`src/rtl/pipeline_hazard_sequencer.sv`:
```
// Front-pipeline hazard control: per-register stall/flush, PC redirect, misprediction recovery FSM
// and a registered branch-miss broadcast. Define HAZARD_STATS_EN to build the statistics counters.
module pipeline_hazard_sequencer #(
    parameter int NUM_STAGES      = 4,
    parameter int PC_WIDTH        = 32,
    parameter int BID_WIDTH       = 4,
    parameter int RECOVER_STAGE   = 2,
    parameter int RECOVERY_CYCLES = 2,
    parameter int CNT_WIDTH       = 32
) (
    input  logic                             clk,
    input  logic                             rst_n,
    input  logic [NUM_STAGES-1:0]            hold_req,
    input  logic [NUM_STAGES-1:0]            redirect_valid,
    input  logic [NUM_STAGES*PC_WIDTH-1:0]   redirect_target,
    input  logic [NUM_STAGES*BID_WIDTH-1:0]  redirect_bid,
    input  logic [NUM_STAGES-1:0]            redirect_color,
    output logic [NUM_STAGES-1:0]            stall,
    output logic [NUM_STAGES-1:0]            flush,
    output logic                             load_pc_we,
    output logic [PC_WIDTH-1:0]              load_pc,
    output logic                             recover_busy,
    output logic                             miss_valid,
    output logic [BID_WIDTH-1:0]             miss_bid,
    output logic                             miss_color,
    input  logic [3:0]                       stat_sel,
    output logic [CNT_WIDTH-1:0]             stat_data
);

    localparam int RC_W = (RECOVERY_CYCLES > 1) ? $clog2(RECOVERY_CYCLES) : 1;
    localparam logic [RC_W-1:0] RC_INIT = RC_W'(RECOVERY_CYCLES - 1);

    typedef enum logic {
        IDLE,
        RECOVER
    } state_t;

    state_t state, state_next;
    logic [RC_W-1:0] count, count_next;

    logic                  win_valid;
    logic                  win_rec;
    logic [NUM_STAGES-1:0] win_mask;
    logic [PC_WIDTH-1:0]   win_target;
    logic [BID_WIDTH-1:0]  win_bid;
    logic                  win_color;
    logic                  redir_acc;
    logic                  hold_acc;
    logic [NUM_STAGES-1:0] stall_c;
    logic [NUM_STAGES-1:0] flush_c;

    // Oldest (highest-index) redirect wins; win_mask marks every register at or below it.
    always_comb begin
        win_valid  = 1'b0;
        win_rec    = 1'b0;
        win_mask   = '0;
        win_target = '0;
        win_bid    = '0;
        win_color  = 1'b0;
        redir_acc  = 1'b0;
        for (int k = 0; k < NUM_STAGES; k++) begin
            if (redirect_valid[k]) begin
                win_valid  = 1'b1;
                win_target = redirect_target[k*PC_WIDTH +: PC_WIDTH];
                win_bid    = redirect_bid[k*BID_WIDTH +: BID_WIDTH];
                win_color  = redirect_color[k];
                if (k >= RECOVER_STAGE) begin
                    win_rec = 1'b1;
                end
            end
        end
        for (int k = NUM_STAGES - 1; k >= 0; k--) begin
            redir_acc   = redir_acc | redirect_valid[k];
            win_mask[k] = redir_acc;
        end
    end

    always_comb begin
        stall_c  = '0;
        flush_c  = '0;
        hold_acc = 1'b0;
        for (int k = NUM_STAGES - 1; k >= 0; k--) begin
            hold_acc   = hold_acc | hold_req[k];
            stall_c[k] = hold_acc;
        end
        for (int k = 1; k < NUM_STAGES; k++) begin
            flush_c[k] = hold_req[k-1] & ~stall_c[k];
        end
        if (state == RECOVER) begin
            stall_c[0] = 1'b1;
            if (!stall_c[1]) begin
                flush_c[1] = 1'b1;
            end
        end
        // A redirect overrides both the hold chain and recovery for everything it squashes.
        for (int k = 0; k < NUM_STAGES; k++) begin
            if (win_mask[k]) begin
                stall_c[k] = 1'b0;
                flush_c[k] = (k != 0);
            end
        end
    end

    assign stall        = rst_n ? stall_c : '0;
    assign flush        = rst_n ? flush_c : '0;
    assign load_pc_we   = rst_n & win_valid;
    assign load_pc      = (rst_n && win_valid) ? win_target : '0;
    assign recover_busy = (state == RECOVER);

    always_comb begin
        state_next = state;
        count_next = count;
        case (state)
            IDLE: begin
                if (win_rec) begin
                    state_next = RECOVER;
                    count_next = RC_INIT;
                end
            end
            RECOVER: begin
                if (win_rec) begin
                    count_next = RC_INIT;
                end else if (count == '0) begin
                    state_next = IDLE;
                end else begin
                    count_next = count - RC_W'(1);
                end
            end
            default: begin
                state_next = IDLE;
                count_next = '0;
            end
        endcase
    end

    always_ff @(posedge clk) begin
        if (!rst_n) begin
            state <= IDLE;
            count <= '0;
        end else begin
            state <= state_next;
            count <= count_next;
        end
    end

    always_ff @(posedge clk) begin
        if (!rst_n) begin
            miss_valid <= 1'b0;
            miss_bid   <= '0;
            miss_color <= 1'b0;
        end else begin
            miss_valid <= win_rec;
            if (win_rec) begin
                miss_bid   <= win_bid;
                miss_color <= win_color;
            end
        end
    end

`ifdef HAZARD_STATS_EN
    logic [CNT_WIDTH-1:0] stall_cnt [NUM_STAGES];
    logic [CNT_WIDTH-1:0] rise_cnt;
    logic [CNT_WIDTH-1:0] rec_cnt;
    logic [CNT_WIDTH-1:0] nonrec_cnt;
    logic [CNT_WIDTH-1:0] busy_cnt;
    logic                 hold0_q;

    function automatic logic [CNT_WIDTH-1:0] sat_inc(input logic [CNT_WIDTH-1:0] value,
                                                     input logic en);
        return (en && (value != '1)) ? value + CNT_WIDTH'(1) : value;
    endfunction

    always_ff @(posedge clk) begin
        if (!rst_n) begin
            for (int k = 0; k < NUM_STAGES; k++) begin
                stall_cnt[k] <= '0;
            end
            rise_cnt   <= '0;
            rec_cnt    <= '0;
            nonrec_cnt <= '0;
            busy_cnt   <= '0;
            hold0_q    <= 1'b0;
        end else begin
            for (int k = 0; k < NUM_STAGES; k++) begin
                stall_cnt[k] <= sat_inc(stall_cnt[k], stall_c[k]);
            end
            rise_cnt   <= sat_inc(rise_cnt, hold_req[0] & ~hold0_q);
            rec_cnt    <= sat_inc(rec_cnt, win_rec);
            nonrec_cnt <= sat_inc(nonrec_cnt, win_valid & ~win_rec);
            busy_cnt   <= sat_inc(busy_cnt, state == RECOVER);
            hold0_q    <= hold_req[0];
        end
    end

    always_comb begin
        stat_data = '0;
        for (int k = 0; k < NUM_STAGES; k++) begin
            if (stat_sel == 4'(k)) begin
                stat_data = stall_cnt[k];
            end
        end
        case (stat_sel)
            4'd8:    stat_data = rise_cnt;
            4'd9:    stat_data = rec_cnt;
            4'd10:   stat_data = nonrec_cnt;
            4'd11:   stat_data = busy_cnt;
            default: ;
        endcase
    end
`else
    logic unused_stat_sel;
    assign unused_stat_sel = ^stat_sel;
    assign stat_data       = '0;
`endif

endmodule

```
`config.mk`:
```
export PLATFORM = asap7
export DESIGN_NAME = pipeline_hazard_sequencer
export DESIGN_NICKNAME = d
export VERILOG_FILES = /design/src/rtl/pipeline_hazard_sequencer.sv
export SDC_FILE = /design/constraint.sdc
export NUM_CORES = 1
export LEC_CHECK = 0
export ABC_CLOCK_PERIOD_IN_PS = 240
export BUFFER_PORTS_ARGS = -buffer_cell BUFx2_ASAP7_75t_R
export CAP_MARGIN = 10
export CORE_MARGIN = 1.5
export CORE_UTILIZATION = 44
export CORNER = BC
export CTS_BUF_LIST = BUFx2_ASAP7_75t_R BUFx4_ASAP7_75t_R BUFx8_ASAP7_75t_R
export DETAILED_ROUTE_END_ITERATION = 7
export HOLD_SLACK_MARGIN = 2.0
export PLACE_DENSITY_LB_ADDON = 0.3
export REMOVE_ABC_BUFFERS = 1
export SYNTH_ARGS = -nofsm -noshare
export SYNTH_HDL_FRONTEND = slang
export SYNTH_SLANG_ARGS = --single-unit
```
`constraint.sdc`:
```
# times in ps, capacitances in fF
create_clock -name clk -period 240 [get_ports clk]
set_input_delay 48 -clock clk [delete_from_list [all_inputs] [get_ports clk]]
set_output_delay 48 -clock clk [all_outputs]
set_load 5 [all_outputs]
```
After elaboration in Yosys (flattened, before gate mapping)
Cells that the tools add are included.
- bits of input ports: 162
- register bits: 8
- word-level logic and storage cells: 61
- $add $sub $neg: 1
- bitwise operators: 14
- equal/unequal tests: 1
- muxes and demuxes: 39
- reduce and logical (&&, ||, !) cells: 1
- operators by type and width (kind ; number):
    $mux 32 ; 5
    $mux 1 ; 26
    $mux 4 ; 6
    $or 1x1->1 ; 6
    $and 1x1->1 ; 4
    $not 1->1 ; 4
    $pmux 1 s2 ; 2
    $ne 2x2->1 const B ; 1
    $logic_and 1x1->1 ; 1
    $sub 1x1->1 const B ; 1

Depth between registers and ports, before layout
Gate-level depths: netlist of the first run.
- depth after elaboration: 8
- gate-level depth with buffers: 5
- gate-level depth less buffers: 3

Worst setup path after synthesis of the first run
Ideal clock, no wire load.
- kind: input to output
- start point: input redirect_valid[2]
- end point: output load_pc[10]
- setup slack: 40.0 ps
- stages: 5
- data required time: 192.0 ps
- buffers on the path: 2
- data arrival time: 152.0 ps
- cell sequence: BUFx6f OR3x1 OAI21x1 BUFx6f AOI211x1
- word-level cells in the longest chain between the ends: 4
- elaborated cells on any way between the ends: 6
- those cells by class: mux (5); reduce/logical (1)
- RTL lines (element ; line ; text):
    start: declaration ; 14 ; input logic [NUM_STAGES-1:0] redirect_valid,
    $mux 1 (2 in a row) ; 62 ; if (redirect_valid[k]) begin
    $logic_and 1x1->1 ; 107 ; assign load_pc = (rst_n && win_valid) ? win_target : '0;
    $mux 32 (*) ; 107 ;
    end: declaration ; 21 ; output logic [PC_WIDTH-1:0] load_pc,
Every way passes the cells marked *; elsewhere a longest branch is shown, timed or not.

Final worst setup path of the first run
- start point: input redirect_valid[1]
- end point: output load_pc[31]
- word-level cells in the longest chain between the ends: 5
- elaborated cells on any way between the ends: 8
- those cells by class: mux (7); reduce/logical (1)
- RTL lines (element ; line):
    $mux 1 (3 in a row) ; 62
    $logic_and 1x1->1 ; 107
    $mux 32 (*) ; 107
Marks and branches as above.

==> impl_metrics.tcl, run 1 <==
set metrics [dict create \
    outcome "finished with violations" \
    failed_checks "negative setup slack" \
    skew_ps 1.247 \
    p_total_uw 359.4 \
    m3_usage_pct 16.30 \
    synth_top_area_share_pct 24.65 \
    clock.fmax_ghz 4.003 \
    combPwrFrac_pct 75.0 \
    internal_power_uw 188.1 \
    sw_frac_of_total_pct 47.65 \
    hold_class "input port to flop" \
    cts_buffers 3 \
    crit_type "input port to primary output" \
    synth_top_area_cell "NAND2x1" \
    max_slew_margin_pct 64.38 \
    p_leak_nw 26.91 \
    slew_violations 0 \
    final_common_cell "BUFx2" \
    switching_power_uw 171.3 \
    drive_gt1_share_pct 49.34 \
    power_frac_clock_pct 9.2 \
    gp_congestion 0.5582 \
    drtIter0Drc 100 \
    whs_endpoint "miss_color" \
    yosysUniqueCellTypes 22 \
    grt-ovfl-total 0 \
    vias_per_cell 6.342 \
    path_clk_slew_ps 11 \
    setup_viol 15 \
    fp.coreArea_um2 75.58 \
    die_y_um 11.80 \
    period_minus_slack_ps 249.8 \
    fin_tns_setup_ps -90.22 \
    holdCritStartpoint "redirect_color[3]" \
    synthesis.area_um2 34.07 \
    r2r_slack_ps 138 \
    p_per_area_nw_per_um2 7451 \
    endpoint_kind "primary output" \
    r2r_end "miss_bid[0]" \
    clock_latency_ps 27 \
    start_util_pct 45.08 \
    grt_usage_pct 9.663 \
    post-place-ws_ps 10.95 \
    io_buffers 194 \
    crit_required_ps 192 \
    hpwl_um 998.6 \
    cp_max_fo 61 \
    die_w_um 11.80 \
    synth_seq_cells 8 \
    ff2ff_path_depth 3 \
    seq_power_share_pct 15.7 \
    grt_pass1_vias 3521 \
    grt_use_m2_pct 20.17 \
    drt-total-wl_um 1200 \
    synth_warnings 1 \
    clock-root-buffer "BUFx2" \
    rr_startpoint "miss_bid[0]" \
    cts_tree "built" \
    setup_ws_ps -9.822 \
    fin_cells 593 \
    use_m4_pct 5.874 \
    grt_first_pass_wirelength_um 1725 \
    startpoint "redirect_valid[1]" \
    hold_ws_ps 40.04 \
    whs_path_depth 2 \
    yosysSeqAreaShare_pct 6.846 \
    worstPathArrival_ps 202 \
    max-cap-violations 0 \
    cts.path.max_buffers 2 \
    ant_nets 0 \
    synth_cells 352 \
    final_nets 693 \
    antenna_cells 0 \
    dpl.cell_count 590 \
    layout_common_cells "BUFx2 (197), NAND2x1 (95), INVx1 (46), OA211x2 (38)" \
    fin_crit_sh_pct 104.1 \
    dieArea_um2 139.2 \
    syn_area_per_cell_um2 0.09680 \
    rows 32 \
    hold_violations 0 \
    wl_per_cell_um 2.024 \
    ir_drop_mv 1.650 \
    pin_count 242 \
    drc 0 \
    cts_sinks 8 \
    cts_max_level 1 \
    grt_max_degree 62 \
    worstMarginPinSlew_ps 114.0 \
    cp-start-kind "input port" \
    firstDrtPassIters 3 \
    vias 3761 \
    synth.area.top_cells "NAND2x1 (25%), AOI211x1 (16%), OA211x2 (13%)" \
    syn_to_final_growth_pct 41.55 \
    top_usage_layer "M2" \
]
-- cell type report --
type,instances,area [um^2]
Clock buffer,3,0.2187
Fill cell,460,27.35
Inverter,46,2.012
Multi-Input combinational cell,233,24.58
Sequential cell,8,2.333
Tap cell,64,1.866
Tie cell,33,1.443
Timing Repair Buffer,206,15.78
-- metal layers --
| metal | wire, um | share of wire, % |
|---|---|---|
| M2 | 370 | 31 |
| M3 | 448 | 37 |
| M4 | 237 | 20 |
| M5 | 143 | 12 |
| M6 | 0 | 0 |
| M7 | 0 | 0 |
-- state kept, by name (all words and copies together) (netlist names) --
register / cells
count: 1
miss_valid: 1
miss_bid: 4
miss_color: 1
recover_busy: 1
-- metrics by stage --
step / utilization [%] / cell area [um^2]
after floorplan: - / 30.31
after global placement: 63.45 / 47.95
after detailed placement: 63.45 / 47.95
after CTS: 63.73 / 48.17
after global routing: 63.81 / 48.23
final: 63.81 / 48.23
-- critical path, cell delays in order --
cell and delay, ps:
BUFx2 16, BUFx24 22, NAND2x1 25, OA211x2 23, AOI211x1 7, BUFx2 23
-- cells by family after synthesis --
| kind of cell | count (synthesis) | synth area share (%) |
|---|---|---|
| other cells | 1 | 0.1284 |
| buf+inv | 110 | 21.05 |
| compound gates | 109 | 39.84 |
| flops | 8 | 6.846 |
| simple gates | 124 | 32.14 |
-- cells in the mapped netlist, drive strengths merged --
master	count
AOI21	1
AOI211	32
BUF	64
DFFHQN	8
OR3	8
AND4	1
OR2	1
AND2	8
TIELO	1
NAND2	96
OAI21	2
AND5	1
OA211	38
AND3	2
NOR2	7
AO21	33
OA21	3
INV	46
-- repair_timing --
action                     CTS  global route
hold buffers                 0             0
setup buffers                0             0
setup endpoints to repair    0            20
gates resized for setup      0             1
hold endpoints to repair     0             0
-- how the worst max path moves through the flow --
| stage | end | slack (ps) | depth (start not counted) |
|---|---|---|---|
| 6_report | load_pc[31] | -10 | 6 |
| 5_1_grt | load_pc[30] | -22 | 6 |
| 4_1_cts | load_pc[0] | 11 | 5 |
| 3_5_place_dp | load_pc[0] | 11 | 5 |
| 3_3_place_gp | load_pc[0] | 11 | 5 |
| 2_1_floorplan | load_pc[0] | -15 | 3 |
-- power groups by stage --
stage	clock network (mW)	logic, mW	registers (mW)
2_1_floorplan	0	0.142	0.0574
3_3_place_gp	0	0.266	0.0577
3_5_place_dp	0	0.268	0.0576
4_1_cts	0.0336	0.269	0.0565
5_1_grt	0.0352	0.281	0.0566
6_report	0.0332	0.270	0.0565
No activity file was read; power rests on OpenSTA's default activity.
==> run 2, diff against run 1 <==
Settings changed: ABC_AREA from default to 1, CORE_UTILIZATION 44 to 47, SKIP_LAST_GASP from default to 1, SLEW_MARGIN from default to 20.
==> run 2 against run 1 <==
Effect of this change: the run now ends clean; design area grew 17%; die area grew 10%; wire length grew 1.7%; synthesized area grew 22%; clock-buffer cell count is the same; register-to-register slack gained 26 ps; via count shrank 2.4%; non-clock buffer count grew 10; flip-flop and latch count is the same; total power grew 17%; combinational power grew 23%; highest routed layer unchanged.
==> impl_metrics.tcl, run 2 <==
set metrics [dict create \
    firstDrtPassIters 3 \
    cts_setup_buffers 0 \
    rows 34 \
    cts_buffers 3 \
    grt_first_pass_wirelength_um 1875 \
    grt_usage_pct 9.455 \
    rsz0062_at_grt "false" \
    grt_max_degree 34 \
    vias_per_cell 5.769 \
    path_clk_slew_ps 11 \
    synth_top_area_share_pct 20.39 \
    outcome "complete, no violations" \
    start_util_pct 48.37 \
    ant_nets 0 \
    wl_m4_um 171 \
    cts_tree "built" \
    crit_required_ps 192 \
    async_reset_ff_share_pct 0 \
    skew_ps 0.05923 \
    multi_input_area_um2 31.61 \
    die_y_um 12.39 \
    hold_violations 0 \
    post-place-ws_ps 10.41 \
    fin_cells 636 \
    final_nets 732 \
    grt-ovfl-total 0 \
    io_buffers 194 \
    die_w_um 12.39 \
    fin_tns_setup_ps 0 \
    layout_common_cells "BUFx2 (197), NOR2x1 (68), OAI21x1 (66), INVx1 (43), NAND2x1 (40)" \
    synth_top_area_cell "NOR3x2" \
    fin_crit_sh_pct 96.60 \
    post_cts_resized 0 \
    gp_congestion 0.5334 \
    drc 0 \
    worstPathArrival_ps 184 \
    drt-total-wl_um 1220 \
    drive_gt1_share_pct 50.88 \
    largest_reg_flops 4 \
    syn_to_final_growth_pct 36.17 \
    hold_class "input port to flop" \
    crit_type "input port to primary output" \
    cts.path.max_buffers 2 \
    clock_latency_ps 28 \
    layout.area.seq_um2 2.333 \
    period_minus_slack_ps 231.9 \
    wl_per_cell_um 1.918 \
    endpoint_kind "primary output" \
    ir_drop_mv 1.855 \
    setup_viol 0 \
    max_slew_margin_pct 79.78 \
    hpwl_um 1084 \
    wl_m2_um 355 \
    wl_m3_um 530 \
    p_leak_nw 31.64 \
    n_fill_cell 505 \
    yosysSeqAreaShare_pct 5.624 \
    top_register "miss_bid" \
    dpl.cell_count 633 \
    utilization_pct 65.86 \
    slew_violations 0 \
    drtIter0Drc 38 \
    pin_count 242 \
    worstMarginPinSlew_ps 64.70 \
    cts_sinks 8 \
    cp-start-kind "input port" \
    cts_max_level 1 \
    setup_ws_ps 8.150 \
    clock-root-buffer "BUFx2" \
    synthesis.area_um2 41.48 \
    dieArea_um2 153.6 \
    p_per_area_nw_per_um2 7464 \
    synth_warnings 1 \
    clock.fmax_ghz 4.313 \
    synth_seq_cells 8 \
    yosysUniqueCellTypes 25 \
    grt_pass1_vias 3887 \
    vias 3669 \
    ctsHoldBuffers 0 \
    synth_cells 377 \
    synth_commonest_cells "NOR2x1 (68), OAI21x1 (66), BUFx2 (48)" \
    fp.coreArea_um2 85.76 \
    ys.flop_type "DFFHQNx1" \
    final_common_cell "BUFx2" \
    antenna_cells 0 \
    cp_max_fo 26 \
    synth.area.top_cells "NOR3x2 (20%), OAI21x1 (19%), NOR2x1 (14%)" \
    syn_area_per_cell_um2 0.1100 \
    yosysMostFrequentCell "NOR2x1" \
    hold_ws_ps 34.32 \
    max-cap-violations 0 \
]
[run 2: cell count changes in the layout (fill, tap and decap cells not counted), sizes merged, moves of 5 or more]
cell    change
OR2        +32
OAI21      +64
NOR3       +33
AND2        -7
OR3         -8
AOI21       +5
OA211      -37
BUF        +10
AO21       -30
AOI22       +5
AOI211     -32
NAND2      -56
NOR2       +62
[run 2: through the flow]
step | instance area (um^2) | power (mW)
final | 56.48 | 0.4216
after global routing | 56.48 | 0.4384
after CTS | 56.48 | 0.4234
after detailed placement | 56.26 | 0.3895
after global placement | 56.26 | 0.3859
after floorplan | 37.51 | 0.2821
[run 2: logic make-up after synthesis]
logic type	synth area share, %
AND/OR/NAND/NOR	53.04
AO/OA/AOI/OAI	23.16
buffers and inverters	18.07
other	0.1054
flip-flops	5.624
[run 2: path summary, 6_finish.rpt]
check	to	depth (start not counted)	from	slack, ps
min	miss_bid[3]	3	redirect_bid[11]	34
max reg2reg	miss_color	3	miss_color	164
max	load_pc[18]	7	redirect_valid[3]	8
min reg2reg	count	1	recover_busy	42
[run 2: routing by layer]
layer / up-vias / part of all wire (%) / track usage [%]
M6: 0 / 0 / 0
M7: - / 0 / 0
M3: 289 / 43 / 18.42
M2: 1778 / 29 / 17.64
M5: 0 / 13 / 5.876
M1: 1469 / - / -
M4: 133 / 14 / 4.688
[run 2: area by class of cell]
class / instances / area share [%]
inverters: 47 / 3.769
multi-input cells: 261 / 55.96
clock buffers: 3 / 0.3872
tie cells: 33 / 2.555
flip-flops and latches: 8 / 4.130
repair buffers: 216 / 29.69
well taps: 68 / 3.511
[run 2: where the power goes]
part | total (mW) | internal (mW) | switching, mW | leakage [nW]
Clock | 0.0347 | 0.0168 | 0.0179 | 0.130
Combinational | 0.332 | 0.132 | 0.200 | 30.2
Sequential | 0.0553 | 0.0540 | 0.00128 | 1.27
[run 2: critical path, cell delays in order]
cell	delay, ps
BUFx2	17
NOR2x2	12
BUFx6f	26
OAI21x1	16
NOR2x1	16
NOR3x2	12
BUFx2	22
==> run 3, diff against run 2 <==
Settings changed: CORE_MARGIN 1.5 to 2.5.
==> run 3 against run 2 <==
Effect of this change: design area down 0.41%; clock skew rose by 0.070 ps; non-clock buffer count down 2; total power is 0.25% lower; via count rose by 0.87%; worst hold slack got worse by 0.18 ps; fmax fell by 1.6%; critical path depth did not move; clock-buffer cell count unchanged; clock power about the same.
==> impl_metrics.tcl, run 3 (synthesized netlist as in run 2, its figures left out) <==
set metrics [dict create \
    cts_tree "built" \
    r2r_slack_ps 163 \
    ir_drop_mv 1.776 \
    r2r_end "miss_bid[1]" \
    ff2ff_path_depth 3 \
    p_per_area_nw_per_um2 7477 \
    pin_count 242 \
    utilization_pct 65.59 \
    die_w_um 14.39 \
    worstMarginPinSlew_ps 57.81 \
    die_y_um 14.39 \
    holdCritStartpoint "redirect_bid[11]" \
    rr_startpoint "miss_bid[1]" \
    max_slew_margin_pct 81.94 \
    seq_power_share_pct 13.1 \
    drtIter0Drc 64 \
    endpoint_kind "primary output" \
    clock_latency_ps 28 \
    max-cap-violations 0 \
    cts_max_level 1 \
    drc 0 \
    grt-ovfl-total 0 \
    n_fill_cell 517 \
    rows 34 \
    rsz0062_at_grt "true" \
    grt_max_degree 33 \
    path_clk_slew_ps 12 \
    cp_max_fo 9 \
    grt_first_pass_wirelength_um 2090 \
    fin_crit_sh_pct 98.17 \
    slew_violations 0 \
    hold_class "input port to flop" \
    gp_congestion 0.5457 \
    vias_per_cell 5.838 \
    drt-total-wl_um 1436 \
    outcome "complete, no violations" \
    p_leak_nw 31.43 \
    syn_to_final_growth_pct 35.61 \
    io_buffers 194 \
    combPwrFrac_pct 78.5 \
    skew_ps 0.1296 \
    clock.fmax_ghz 4.244 \
    firstDrtPassIters 2 \
    wl_per_cell_um 2.265 \
    start_util_pct 48.37 \
    largest_reg_flops 4 \
    setup_viol 0 \
    antenna_cells 0 \
    final_nets 730 \
    cts.path.max_buffers 2 \
    worstPathArrival_ps 188 \
    post-place-ws_ps 5.630 \
    cts_sinks 8 \
    p_total_uw 420.6 \
    dpl.cell_count 631 \
    setup_ws_ps 4.397 \
    crit_type "input port to primary output" \
    final_common_cell "BUFx2" \
    period_minus_slack_ps 235.6 \
    layout_common_cells "BUFx2 (197), NOR2x1 (68), OAI21x1 (66), INVx1 (43), NAND2x1 (40)" \
    grt_usage_pct 8.049 \
    power_frac_clock_pct 8.3 \
    ant_nets 0 \
    hold_ws_ps 34.14 \
    hpwl_um 1319 \
    cts_buffers 3 \
    crit_required_ps 192 \
    cp-start-kind "input port" \
    drive_gt1_share_pct 50.71 \
    hold_violations 0 \
    cp-endpoint "load_pc[4]" \
    grt_pass1_vias 3782 \
    dieArea_um2 207.2 \
    vias 3701 \
    sw_frac_of_total_pct 52.22 \
    fin_cells 634 \
    internal_power_uw 200.9 \
    fp.coreArea_um2 85.76 \
    startpoint "redirect_valid[3]" \
    switching_power_uw 219.6 \
    top_register "miss_bid" \
    clock-root-buffer "BUFx2" \
]
-- run 3: cell count changes in the layout (fill, tap and decap cells not counted), sizes merged --
cell / previous run / this run
BUF: 219 / 217
-- run 3: area by class of cell --
| type | count | area (um^2) | area share, % |
|---|---|---|---|
| timing repair buffer | 214 | 16.53 | 29.39 |
| multi-input combinational | 261 | 31.61 | 56.19 |
| clock buffer | 3 | 0.2187 | 0.3888 |
| tie | 33 | 1.443 | 2.566 |
| inverter | 47 | 2.129 | 3.784 |
| tap | 68 | 1.983 | 3.525 |
| sequential | 8 | 2.333 | 4.147 |
-- run 3: power by group through the flow --
stage | combinational (mW) | sequential [mW] | clock [mW]
final | 0.330 | 0.0553 | 0.0350
after global routing | 0.345 | 0.0555 | 0.0370
after CTS | 0.332 | 0.0553 | 0.0347
after detailed placement | 0.332 | 0.0567 | 0
after global placement | 0.328 | 0.0566 | 0
after floorplan | 0.226 | 0.0565 | 0
-- run 3: metrics by stage --
stage / instance area (um^2) / setup TNS, ps
after floorplan: 37.51 / -8596
after global placement: 56.03 / 0
after detailed placement: 56.03 / 0
after CTS: 56.25 / 0
after global routing: 56.25 / -6.045
final: 56.25 / 0
-- run 3: routing by layer --
layer | part of all wire (%) | wire [um] | up-vias | global-route usage (%)
M7 | 0 | 0 | - | 0
M6 | 0 | 0 | 0 | 0
M5 | 19 | 275 | 2 | 8.611
M4 | 18 | 252 | 172 | 6.933
M3 | 38 | 545 | 315 | 13.24
M2 | 25 | 362 | 1748 | 11.95
M1 | - | - | 1464 | -
-- run 3: critical path: stages --
cell,delay [ps]
BUFx2,17
NOR2x2,13
NAND2x1,10
OAI21x1,28
BUFx6f,29
NOR3x2,11
BUFx2,21
-- run 3: how the worst min path moves through the flow --
stage / to / cells past startpoint / slack (ps)
2_1_floorplan: count / 1 / 40
3_3_place_gp: count / 1 / 41
3_5_place_dp: count / 1 / 42
4_1_cts: miss_bid[3] / 3 / 34
5_1_grt: miss_bid[2] / 3 / 34
6_report: miss_bid[3] / 3 / 34
-- run 3: repair_timing --
action                     4_1_cts  5_1_grt
gates resized for setup          0        0
setup buffers                    0        0
setup endpoints to repair        0        7
hold buffers                     0        0
